## src/rtl/systolic_row_skewer_pkg.sv

```systemverilog
// Shared types and defaults for the systolic row skewer feeder stage.
package systolic_pkg;

  localparam int DEFAULT_LANES  = 4;
  localparam int DEFAULT_DATA_W = 3;

  typedef enum logic [1:0] {
    IDLE   = 2'd0,
    STREAM = 2'd1,
    DRAIN  = 2'd2
  } skew_state_e;

  typedef struct packed {
    logic                      valid;
    logic [DEFAULT_DATA_W-1:0] data;
  } lane_elem_t;

endpackage

```

## src/rtl/systolic_row_skewer_delay.sv

```systemverilog
// Enable-gated shift register of {valid, data} elements, DEPTH stages deep,
// with asynchronous active-low clear.
module skew_delay_line #(
  parameter int DEPTH  = 1,
  parameter int DATA_W = 3
) (
  input  logic              clock,
  input  logic              clr_n,
  input  logic              en,
  input  logic              in_valid,
  input  logic [DATA_W-1:0] in_data,
  output logic              out_valid,
  output logic [DATA_W-1:0] out_data
);

  // Same shape as systolic_pkg::lane_elem_t, but sized by this instance's DATA_W.
  typedef struct packed {
    logic              valid;
    logic [DATA_W-1:0] data;
  } elem_t;

  elem_t [DEPTH-1:0] stage_q;
  elem_t [DEPTH-1:0] stage_d;

  // Shift on enable; stage 0 takes the new element or a zeroed bubble.
  always_comb begin
    stage_d = stage_q;
    if (en) begin
      stage_d[0].valid = in_valid;
      stage_d[0].data  = in_valid ? in_data : {DATA_W{1'b0}};
      for (int i = 1; i < DEPTH; i++) begin
        stage_d[i] = stage_q[i-1];
      end
    end else begin
      stage_d = stage_q;
    end
  end

  // Stage registers.
  always_ff @(posedge clock or negedge clr_n) begin
    if (!clr_n) begin
      stage_q <= '0;
    end else begin
      stage_q <= stage_d;
    end
  end

  assign out_valid = stage_q[DEPTH-1].valid;
  assign out_data  = stage_q[DEPTH-1].data;

endmodule

```

## src/rtl/systolic_row_skewer.sv

```systemverilog
// Diagonal skew feeder for a systolic PE array: lane i is delayed i+1 steps.
// Optional stall statistics counter enabled by SYSTOLIC_SKEW_STATS_EN.
module systolic_row_skewer
  import systolic_pkg::*;
#(
  parameter int LANES  = DEFAULT_LANES,
  parameter int DATA_W = DEFAULT_DATA_W
) (
  input  logic                    clock,
  input  logic                    reset,
  input  logic                    in_valid,
  output logic                    in_ready,
  input  logic [LANES*DATA_W-1:0] in_data,
  input  logic                    in_last,
  input  logic                    out_ready,
  output logic [LANES-1:0]        out_valid,
  output logic [LANES*DATA_W-1:0] out_data,
  output logic                    busy,
  output logic                    done
`ifdef SYSTOLIC_SKEW_STATS_EN
  ,
  input  logic                    stats_clr,
  output logic [15:0]             stall_cnt
`endif
);

  localparam int               CNT_W    = $clog2(LANES) + 1;
  localparam logic [CNT_W-1:0] CNT_LOAD = CNT_W'(LANES - 1);
  localparam logic [CNT_W-1:0] CNT_ZERO = {CNT_W{1'b0}};
  localparam logic [CNT_W-1:0] CNT_ONE  = CNT_W'(1);

  skew_state_e      state_q, state_d;
  logic [CNT_W-1:0] cnt_q, cnt_d;
  logic             step_s;
  logic             accept_s;

  assign step_s   = out_ready;
  assign in_ready = out_ready && (state_q != DRAIN);
  assign accept_s = in_valid && in_ready;

  // Stream tracking: a last vector starts a LANES-step drain of the skew pipe.
  always_comb begin
    state_d = state_q;
    cnt_d   = cnt_q;
    if (step_s) begin
      case (state_q)
        IDLE, STREAM: begin
          if (accept_s && in_last) begin
            state_d = DRAIN;
            cnt_d   = CNT_LOAD;
          end else if (accept_s) begin
            state_d = STREAM;
          end else begin
            state_d = state_q;
          end
        end
        DRAIN: begin
          if (cnt_q != CNT_ZERO) begin
            cnt_d = cnt_q - CNT_ONE;
          end else begin
            state_d = IDLE;
          end
        end
        default: begin
          state_d = IDLE;
          cnt_d   = CNT_ZERO;
        end
      endcase
    end else begin
      state_d = state_q;
      cnt_d   = cnt_q;
    end
  end

  // FSM state and drain counter.
  always_ff @(posedge clock or negedge reset) begin
    if (!reset) begin
      state_q <= IDLE;
      cnt_q   <= CNT_ZERO;
    end else begin
      state_q <= state_d;
      cnt_q   <= cnt_d;
    end
  end

  assign busy = (state_q != IDLE);
  assign done = (state_q == DRAIN) && (cnt_q == CNT_ZERO);

  for (genvar i = 0; i < LANES; i++) begin : g_lane
    skew_delay_line #(
      .DEPTH  (i + 1),
      .DATA_W (DATA_W)
    ) u_delay (
      .clock     (clock),
      .clr_n     (reset),
      .en        (step_s),
      .in_valid  (accept_s),
      .in_data   (in_data[i*DATA_W +: DATA_W]),
      .out_valid (out_valid[i]),
      .out_data  (out_data[i*DATA_W +: DATA_W])
    );
  end

`ifdef SYSTOLIC_SKEW_STATS_EN
  logic [15:0] stall_cnt_q, stall_cnt_d;

  // Saturating count of cycles where upstream offers a vector we refuse.
  always_comb begin
    stall_cnt_d = stall_cnt_q;
    if (stats_clr) begin
      stall_cnt_d = 16'h0000;
    end else if (in_valid && !in_ready && (stall_cnt_q != 16'hFFFF)) begin
      stall_cnt_d = stall_cnt_q + 16'h0001;
    end else begin
      stall_cnt_d = stall_cnt_q;
    end
  end

  // Stall counter register.
  always_ff @(posedge clock or negedge reset) begin
    if (!reset) begin
      stall_cnt_q <= 16'h0000;
    end else begin
      stall_cnt_q <= stall_cnt_d;
    end
  end

  assign stall_cnt = stall_cnt_q;
`endif

endmodule

```

## config.mk

```make
export PLATFORM = asap7
export DESIGN_NAME = systolic_row_skewer
export DESIGN_NICKNAME = d
export VERILOG_FILES = /design/src/rtl/systolic_row_skewer_pkg.sv /design/src/rtl/systolic_row_skewer_delay.sv /design/src/rtl/systolic_row_skewer.sv
export SDC_FILE = /design/constraint.sdc
export NUM_CORES = 1
export LEC_CHECK = 0
export BUFFER_PORTS_ARGS = -buffer_cell BUFx2_ASAP7_75t_R
export CAP_MARGIN = 5
export CORE_UTILIZATION = 60
export CORNER = WC
export CTS_BUF_LIST = BUFx8_ASAP7_75t_R BUFx16f_ASAP7_75t_R
export DETAILED_ROUTE_END_ITERATION = 8
export PLACE_DENSITY = 0.94
export REMOVE_ABC_BUFFERS = 1
export SLEW_MARGIN = 20
export SYNTH_ARGS = -nofsm -noshare
export SYNTH_HDL_FRONTEND = slang
export SYNTH_SLANG_ARGS = --single-unit
```

## constraint.sdc

```tcl
# times in ps, capacitances in fF
create_clock -name clock -period 800 [get_ports clock]
set_clock_uncertainty 15 [all_clocks]
set_input_delay 80 -clock clock [delete_from_list [all_inputs] [get_ports clock]]
set_output_delay 80 -clock clock [all_outputs]
set_load 2 [all_outputs]
```

==> metrics.yaml, run 1 <==
status: "complete, no violations"
grtUsagem2: 0.146
num_antenna_cells: 0
ys.flop_type: "DFFASRHQNx1"
die_area_um2: 76.1
critPathRequiredTime_ps: 821
setup-violations-final: 0
drc: 0
fin_crit_ps: 460
crit_top_cell: "BUFx2"
wl_m2_um: 139
worstSkewPairLatency_ps: 67
drv_cap: 0
layout.nets: 248
crit_slowest_cell: "INVx1"
p_per_area_nw_per_um2: 4170
vias: 1629
yosysTopAreaCellShare: 0.545
min_path_type: "primary input to async pin"
grt_max_degree: 40
synth.ff_latch_count: 39
yosys.area.top_type: "DFFASRHQNx1"
criticalPathCategory: "primary input to register"
wl_um: 420
clockBufferDepth: 2
power_uw: 130
gr-max-usage-layer: "M3"
ant_nets: 0
startpoint_type: "primary input"
layout-area-overhead-vs-synth_pct: 14.6
ys_seq_area_frac: 0.545
cts_setup_buffers: 0
tns_ps: 0
ir_worst_vdd_mv: 1.06
synth_most_common_cell: "DFFASRHQNx1"
pre_cts_slack_ps: 276
gr-usage-all-layers: 0.0747
cts.sinks: 39
grt_pass1_vias: 1626
crit_family: "buffers and inverters"
cts_tree: "done"
postCtsHoldBufs: 0
ys_warn_count: 1
io_pins: 36
finalCritPeriodShare: 0.575
cp_num_buf_inv: 3
htree_levels: 2
ys_types: 22
worst_pin_slew_ps: 231
dp_hpwl_um: 304
die_x_um: 8.73
core_um2: 43.4
vias_per_cell: 5.84
wl_m4_um: 50
path_cells: "BUFx2, INVx1, BUFx2, NAND2x1, OA21x2"
relSlewSlack: 0.279
num_rows: 24
portBuffers: 35
crit_path_end_kind: "register"
dr.pass1.iters: 3
grt_use_m4: 0.0354
drv_slew: 0
path_clk_slew_ps: 22
rsz0062_at_grt: "false"
wl_per_cell_um: 1.51
crit_path_max_incr_delay_ps: 131
drtIter0Drc: 46
leakagePower_nw: 244
syn_inst: 184
grt_pass1_wl_um: 724
netlist_area_um2: 27.1
place_congestion: 0.511
report.final.hold_viol_count: 0
fmax_ghz: 2.18
start_util: 0.626
drive_above_1_share: 0.307
async_reset_ff_frac: 1.00
root_buffer: "BUFx8"
syn_avg_cell_area_um2: 0.148
timing.final.ws_setup_ps: 340
cts_resized: 0
cp.arrival_ps: 481
yosys-top-cells-count: "39 x DFFASRHQNx1, 33 x INVx1, 21 x BUFx2, 21 x NAND2x1, 21 x OA21x2"
grt_overflow_total: 0
die_h_um: 8.73
whs_ps: 23.8
crit_fanout: 34
wl_m3_um: 211
synth_area_leaders: "DFFASRHQNx1 54%, OA21x2 7.9%, NAND2x1 6.8%"
use_m3: 0.151
cts_made_buffers: 5
-- per-stage QoR --
step,area (um^2),instances,util
2_1_floorplan,26.0,188,-
3_3_place_gp,30.0,272,0.691
3_5_place_dp,30.0,272,0.691
4_1_cts,31.1,279,0.717
5_1_grt,31.1,279,0.717
6_report,31.1,279,0.717
-- cells by family after synthesis --
group           Yosys count  share of synthesized area
other cells               1                    0.00161
buf+inv                  68                      0.161
flops                    39                      0.545
simple gates             28                     0.0972
compound gates           48                      0.195
-- routing by layer --
metal	part of all wire	vias to the layer above
M7	0	-
M6	0	0
M5	0.043	0
M4	0.12	23
M3	0.50	112
M2	0.33	875
M1	-	619
-- power by group --
part / total (mW) / leakage (nW) / internal (mW) / switching (mW)
clock: 0.0345 / 20.5 / 0.0201 / 0.0143
combinational: 0.0386 / 132 / 0.0189 / 0.0196
sequential: 0.0568 / 91.1 / 0.0489 / 0.00781
total: 0.130 / 244 / 0.0879 / 0.0417
-- final cells by class --
type / instances / area [um^2]
well taps: 48 / 1.40
fillers: 236 / 12.3
clock buffers: 6 / 1.05
repair buffers: 36 / 2.64
inverters: 34 / 1.53
tie cells: 39 / 1.71
clock inverters: 1 / 0.0583
flip-flops and latches: 39 / 14.8
multi-input cells: 76 / 7.95
-- final timing paths --
check | start | to | slack [ps] | cells after the start
max | out_ready | g_lane[2].u_delay.stage_q[6]$_DFFE_PN0P_ | 340 | 5
min | reset | g_lane[2].u_delay.stage_q[5]$_DFFE_PN0P_ | 24 | 1
max reg2reg | state_q[0]$_DFFE_PN0P_ | cnt_q[1]$_DFFE_PN0P_ | 457 | 4
min reg2reg | cnt_q[2]$_DFFE_PN0P_ | cnt_q[2]$_DFFE_PN0P_ | 73 | 1
max in group asynchronous | reset | state_q[0]$_DFFE_PN0P_ | 701 | 1
min in group clock | in_data[2] | g_lane[0].u_delay.out_data[2]$_DFFE_PN0P_ | 31 | 2
-- registers in the layout (all words and copies together), names as in the netlist --
name and flops:
g_lane.u_delay.stage_q 19, g_lane.u_delay.out_data 12, cnt_q 3, g_lane.u_delay.out_valid 3, state_q 2
-- layout by cell type, fill, tap and decap left out --
| cell | Yosys | final |
|---|---|---|
| AO21x1 | 6 | 6 |
| INVx2 | 0 | 1 |
| AO32x1 | 14 | 14 |
| BUFx3 | 12 | 1 |
| INVx1 | 33 | 33 |
| BUFx2 | 21 | 35 |
| INVx4 | 1 | 1 |
| OA21x2 | 21 | 21 |
| NAND2x1 | 21 | 21 |
| OA22x2 | 1 | 1 |
| DFFASRHQNx1 | 39 | 39 |
| NOR2x1 | 1 | 1 |
| AND3x1 | 1 | 1 |
| AND2x2 | 2 | 2 |
| NAND2x2 | 1 | 1 |
| AOI21x1 | 2 | 2 |
| TIEHIx1 | 1 | 39 |
| OA31x2 | 1 | 1 |
| AOI22x1 | 1 | 1 |
| AO22x1 | 2 | 2 |
| BUFx8 | 0 | 6 |
| NAND3x1 | 1 | 1 |
| AND2x4 | 1 | 1 |
-- worst register-to-register path, stage delays in order, from the launching register on --
cell and delay [ps]:
DFFASRHQNx1 124, INVx1 51, OA31x2 57, AND2x2 36
OA22x2 33
(Power assumes the default switching activity.)
==> run 2, diff against run 1 <==
Settings changed: ABC_AREA from default to 1, CORE_UTILIZATION 60 to 51, PLACE_DENSITY 0.94 to 0.86.
Clock period 800 ps to 410 ps, I/O delays scaled along.
==> run 2 against run 1 <==
  * Sequential share of layout area fell by 3.7 points
  * Largest power group unchanged
  * Global-route usage fell by 0.98 points
  * Register-to-register slack got worse by 400 ps
  * Final cell count rose by 12%
  * Via count rose by 6.0%
==> metrics.yaml, run 2 <==
path_depth: 3  # was 5
layout.nets: 275  # was 248
timing.final.ws_setup_ps: 16.1  # was 340 ps
leakagePower_nw: 291  # was 244 nW
synth.ff_latch_count: 39  # unchanged
crit_family: "flip-flops"  # was buffers and inverters
cts_tree: "done"  # unchanged
dp_hpwl_um: 310  # was 304 um
grt_pass1_wl_um: 735  # was 724 um
rsz0062_at_grt: "false"  # unchanged
drv_cap: 0  # unchanged
relSlewSlack: 0.460  # was 0.279
crit_slowest_cell: "DFFASRHQNx1"  # was INVx1
fmax_ghz: 2.54
ys.flop_type: "DFFASRHQNx1"  # unchanged
grt_max_degree: 31  # was 40
min_path_type: "primary input to async pin"  # unchanged
final_common_cell: "BUFx2"
vias_per_cell: 5.52  # was 5.84
syn_inst: 191  # was 184
syn_avg_cell_area_um2: 0.146  # was 0.148 um^2
dr.pass1.iters: 4  # was 3
die_x_um: 9.39  # was 8.73 um
vias: 1727  # was 1629
cp_num_buf_inv: 2  # was 3
ys_warn_count: 1  # unchanged
synth_area_leaders: "DFFASRHQNx1 53%, NOR2x1 6.6%, AO21x1 6.0%"  # was DFFASRHQNx1 54%, OA21x2 7.9%, NAND2x1 6.8%
yosys-top-cells-count: "39 x DFFASRHQNx1, 29 x INVx1, 21 x BUFx2, 21 x NOR2x1, 19 x AO21x1"  # was 39 x DFFASRHQNx1, 33 x INVx1, 21 x BUFx2, 21 x NAND2x1, 21 x OA21x2
gr-usage-all-layers: 0.0649  # was 0.0747
drtIter0Drc: 24  # was 46
yosysTopAreaCellShare: 0.531  # was 0.545
drc: 0  # unchanged
portBuffers: 35  # unchanged
ys_seq_area_frac: 0.531  # was 0.545
cts_made_buffers: 5  # unchanged
core_um2: 53.5  # was 43.4 um^2
finalCritPeriodShare: 0.961
io_pins: 36  # unchanged
place_congestion: 0.504  # was 0.511
async_reset_ff_frac: 1.00  # unchanged
setup-violations-final: 0  # unchanged
die_h_um: 9.39  # was 8.73 um
pre_cts_slack_ps: 50.9  # was 276 ps
status: "complete, no violations"  # unchanged
ir_worst_vdd_mv: 2.56  # was 1.06 mV
dp.cells: 289  # was 272
criticalPathCategory: "register to primary output"  # was primary input to register
layout-area-overhead-vs-synth_pct: 21.2  # was 14.6%
drv_slew: 0  # unchanged
root_buffer: "BUFx8"  # unchanged
whs_ps: 11.5  # was 23.8 ps
r2r_cells: 5  # was 4
critPathRequiredTime_ps: 354  # was 821 ps
grt_overflow_total: 0  # unchanged
die_area_um2: 88.2  # was 76.1 um^2
report.final.hold_viol_count: 0  # unchanged
tns_ps: 0  # unchanged
utilization: 0.631  # was 0.717
p_per_area_nw_per_um2: 8300  # was 4170 nW/um^2
top_register: "g_lane.u_delay.stage_q"  # unchanged
power_uw: 280  # was 130 uW
ant_nets: 0  # unchanged
crit_top_cell: "BUFx2"  # unchanged
crit_fanout: 8  # was 34
startpoint_type: "register"  # was primary input
grt_pass1_vias: 1726  # was 1626
netlist_area_um2: 27.9  # was 27.1 um^2
worstSkewPairLatency_ps: 67  # about the same
wl_per_cell_um: 1.39  # was 1.51 um
ys_types: 20  # was 22
fin_crit_ps: 394
cp.arrival_ps: 338  # was 481 ps
largest_reg_flops: 19  # unchanged
worst_pin_slew_ps: 173  # was 231 ps
crit_path_max_incr_delay_ps: 120  # was 131 ps
num_rows: 27  # was 24
stdcell_area_um2: 33.8  # was 31.1 um^2
path_cells: "AOI21x1, BUFx2, BUFx2"  # was BUFx2, INVx1, BUFx2, NAND2x1, OA21x2
drive_above_1_share: 0.274  # was 0.307
crit_path_end_kind: "primary output"  # was register
synth_most_common_cell: "DFFASRHQNx1"  # unchanged
cts.sinks: 39  # unchanged
final_cell_mix: "51 x BUFx2, 39 x DFFASRHQNx1, 39 x TIEHIx1"  # was 39 x DFFASRHQNx1, 39 x TIEHIx1, 35 x BUFx2
path_clk_slew_ps: 22  # about the same
yosys.area.top_type: "DFFASRHQNx1"  # unchanged
fin_cells: 313  # was 279
start_util: 0.520  # was 0.626
dpl-instance-area_um2: 31.3  # was 30.0 um^2
htree_levels: 2  # unchanged
clockBufferDepth: 2  # unchanged
num_antenna_cells: 0  # unchanged
wl_um: 436  # was 420 um
-- run 2: changes by cell type after synthesis, sizes merged, moves of 2 or more --
cell,change
AOI21,+7
OA21,-21
OAI21,+5
NOR2,+20
NOR3,+3
AO21,+13
AO32,-2
INV,-2
NAND2,-14
-- run 2: worst register-to-register path, stage delays in order, from the launching register on --
cell	delay (ps)
DFFASRHQNx1	120
AOI21x1	56
BUFx2	49
NAND3x1	22
NAND2x1	32
AND2x2	37
-- run 2: path summary, 6_finish.rpt --
path | start | to | slack [ps]
hold reg to reg | g_lane[3].u_delay.stage_q[8]$_DFFE_PN0P_ | g_lane[3].u_delay.stage_q[8]$_DFFE_PN0P_ | 72
hold / removal | reset | g_lane[3].u_delay.stage_q[5]$_DFFE_PN0P_ | 12
min in group clock | in_last | cnt_q[2]$_DFFE_PN0P_ | 15
setup / recovery | state_q[0]$_DFFE_PN0P_ | in_ready | 16
max in group asynchronous | reset | g_lane[3].u_delay.out_data[0]$_DFFE_PN0P_ | 249
setup reg to reg | state_q[0]$_DFFE_PN0P_ | state_q[1]$_DFFE_PN0P_ | 53
-- run 2: final cells by class --
class / instances / area [um^2]
Sequential cell: 39 / 14.8
Fill cell: 297 / 19.8
Tie cell: 39 / 1.71
Tap cell: 54 / 1.57
Inverter: 32 / 1.53
Multi-Input combinational cell: 85 / 8.60
Clock buffer: 7 / 1.22
Clock inverter: 1 / 0.0437
Timing Repair Buffer: 56 / 4.30
-- run 2: report_power, final --
part	switching (mW)	internal [mW]
Combinational	0.0548	0.0440
Sequential	0.0135	0.0936
Clock	0.0285	0.0455
Total	0.0968	0.183
-- run 2: repair_timing --
item                                    in CTS  in global routing
pin swaps                                    0                  1
endpoints found under the setup margin       1                  1
hold endpoints to repair                    37                  0
hold buffers                                13                  0
setup buffers                                1                  2
gates resized for setup                      0                  0
-- run 2: cells by family after synthesis --
kind of cell    Yosys count  synth area share
compound gates           46             0.173
other cells               1           0.00157
flops                    39             0.531
buf+inv                  66             0.159
simple gates             39             0.136
-- run 2: metal layers --
layer	global-route usage	vias up	wire (um)
M7	0	-	0
M6	0	0	0
M5	0.0190	0	13
M4	0.0363	22	46
M3	0.137	86	228
M2	0.125	943	148
M1	-	676	-
==> run 3, diff against run 2 <==
Settings changed: BUFFER_PORTS_ARGS -buffer_cell BUFx2_ASAP7_75t_R to default, CORE_UTILIZATION 51 to 56, DONT_BUFFER_PORTS from default to 1.
==> run 3 against run 2 <==
  * Setup slack improved by 13 ps
  * Critical endpoint unchanged
  * Highest routed layer unchanged
  * Wire length is 1.8% higher
  * Sequential share of layout area increased by 2.6 points
  * Maximum frequency is 3.3% higher
  * Via count decreased by 2.1%
  * Final area decreased by 5.7%
==> metrics.yaml, run 3 (synthesis results as in run 2) <==
rr_endpoint: "g_lane[2].u_delay.stage_q[1]$_DFFE_PN0P_"  # was state_q[1]$_DFFE_PN0P_
net-switching-power_uw: 95.0  # was 96.8 uW
grt_max_degree: 40  # was 31
whs_ps: 2.19  # was 11.5 ps
fillers: 264  # was 297
p_seq_frac: 0.415  # was 0.382
ir_worst_vdd_mv: 1.96  # was 2.56 mV
crit_path_max_incr_delay_ps: 87  # was 120 ps
drtIter0Drc: 35  # was 24
cts_tree: "done"  # unchanged
path_cells: "BUFx6f, INVx8, AOI21x1, BUFx2"  # was AOI21x1, BUFx2, BUFx2
cts_setup_buffers: 0  # was 1
pre_cts_slack_ps: 60.9  # was 50.9 ps
drv_cap: 0  # unchanged
min_path_type: "primary input to async pin"  # unchanged
crit_fanout: 9  # was 8
timing.final.ws_setup_ps: 28.6  # was 16.1 ps
vias_per_cell: 5.89  # was 5.52
cts_made_buffers: 5  # unchanged
critPathRequiredTime_ps: 354  # about the same
layout-area-overhead-vs-synth_pct: 14.3  # was 21.2%
wl_per_cell_um: 1.55  # was 1.39 um
fmax_ghz: 2.62  # was 2.54 GHz
status: "complete, no violations"  # unchanged
start_util: 0.588  # was 0.520
r2r_cells: 6  # was 5
vias: 1690  # was 1727
wl_um: 444  # was 436 um
core_um2: 47.4  # was 53.5 um^2
dp_hpwl_um: 283  # was 310 um
die_x_um: 9.05  # was 9.39 um
worstSkewPairLatency_ps: 67  # about the same
ant_nets: 0  # unchanged
num_rows: 25  # was 27
cp.arrival_ps: 325  # was 338 ps
num_antenna_cells: 0  # unchanged
dpl-instance-area_um2: 28.4  # was 31.3 um^2
drive_above_1_share: 0.207  # was 0.274
portBuffers: 0  # was 35
crit_path_end_kind: "primary output"  # unchanged
largest_reg_flops: 19  # unchanged
drc: 0  # unchanged
die_h_um: 9.05  # was 9.39 um
r2r_setup_slack_ps: 33  # was 53 ps
startpoint_type: "register"  # unchanged
clockBufferDepth: 2  # unchanged
report.final.hold_viol_count: 0  # unchanged
stdcell_area_um2: 31.8  # was 33.8 um^2
grt_pass1_wl_um: 742  # was 735 um
dr.pass1.iters: 4  # unchanged
relSlewSlack: 0.389  # was 0.460
pwr-share-clk: 0.242  # was 0.264
grt_pass1_vias: 1632  # was 1726
cts.sinks: 39  # unchanged
place_congestion: 0.509  # was 0.504
layout.nets: 254  # was 275
setup-violations-final: 0  # unchanged
timing.rr.start: "state_q[1]$_DFFE_PN0P_"  # was state_q[0]$_DFFE_PN0P_
gr-usage-all-layers: 0.0746  # was 0.0649
path_clk_slew_ps: 23  # was 22 ps
tns_ps: 0  # unchanged
netSwitchingFraction: 0.367  # was 0.346
p_int_uw: 163  # was 183 uW
power_uw: 259  # was 280 uW
p_per_area_nw_per_um2: 8130  # was 8300 nW/um^2
leakagePower_nw: 263  # was 291 nW
p_comb_frac: 0.343  # was 0.353
fin_cells: 287  # was 313
rsz0062_at_grt: "false"  # unchanged
final_cell_mix: "39 x DFFASRHQNx1, 39 x TIEHIx1, 32 x BUFx2"  # was 51 x BUFx2, 39 x DFFASRHQNx1, 39 x TIEHIx1
crit_slowest_cell: "DFFASRHQNx1"  # unchanged
htree_levels: 2  # unchanged
worst_pin_slew_ps: 196  # was 173 ps
utilization: 0.672  # was 0.631
finalCritPeriodShare: 0.930  # was 0.961
grt_overflow_total: 0  # unchanged
root_buffer: "BUFx8"  # unchanged
io_pins: 36  # unchanged
fin_crit_ps: 381  # was 394 ps
top_register: "g_lane.u_delay.stage_q"  # unchanged
dp.cells: 249  # was 289
drv_slew: 0  # unchanged
criticalPathCategory: "register to primary output"  # unchanged
die_area_um2: 82.0  # was 88.2 um^2
==> run 3: changes by cell type in the layout (fill, tap and decap cells not counted) <==
cell | previous run | this run
BUFx2 | 51 | 32
BUFx3 | 2 | 0
BUFx5 | 1 | 0
BUFx6f | 2 | 3
BUFx8 | 7 | 5
INVx3 | 0 | 1
==> run 3: worst max-delay path, delay by kind of cell (launching register included) <==
kind / cells / cell delay, ps
AO/OA/AOI/OAI: 1 / 53
flip-flops: 1 / 87
buffers and inverters: 3 / 114
==> run 3: power groups by stage <==
stage / Sequential [mW] / Clock, mW / Combinational, mW
6_report: 0.107 / 0.0626 / 0.0887
5_1_grt: 0.109 / 0.0657 / 0.0939
4_1_cts: 0.108 / 0.0632 / 0.0891
3_5_place_dp: 0.109 / 0 / 0.0782
3_3_place_gp: 0.108 / 0 / 0.0772
2_1_floorplan: 0.112 / 0 / 0.0637
==> run 3: final cells by class <==
cell class | instances | area [um^2] | share of cell area
flip-flops and latches | 39 | 14.8 | 0.464
multi-input cells | 85 | 8.60 | 0.270
repair buffers | 35 | 2.77 | 0.0870
tie cells | 39 | 1.71 | 0.0536
inverters | 32 | 1.53 | 0.0481
well taps | 50 | 1.46 | 0.0458
clock buffers | 5 | 0.875 | 0.0275
clock inverters | 2 | 0.117 | 0.00366
==> run 3: how the worst max path moves through the flow <==
| stage | endpoint | startpoint | cells after the start |
|---|---|---|---|
| 6_report | in_ready | state_q[1]$_DFFE_PN0P_ | 4 |
| 3_3_place_gp | state_q[0]$_DFFE_PN0P_ | state_q[0]$_DFFE_PN0P_ | 6 |
| 4_1_cts | in_ready | state_q[1]$_DFFE_PN0P_ | 4 |
| 5_1_grt | in_ready | state_q[1]$_DFFE_PN0P_ | 4 |
| 2_1_floorplan | state_q[1]$_DFFE_PN0P_ | state_q[1]$_DFFE_PN0P_ | 5 |
| 3_5_place_dp | state_q[0]$_DFFE_PN0P_ | state_q[0]$_DFFE_PN0P_ | 6 |
==> run 3: per-layer routing <==
metal	vias up	global-route usage	wire (um)	share of wire
M2	930	0.157	150	0.34
M4	22	0.0388	55	0.12
M6	0	0	0	0
M1	633	-	-	-
M5	0	0.0260	16	0.036
M3	105	0.146	221	0.50
M7	-	0	0	0
==> run 3: timing repair <==
action,4_1_cts,5_1_grt
hold endpoints to repair,71,0
hold buffers,31,0
endpoints found under the setup margin,0,0
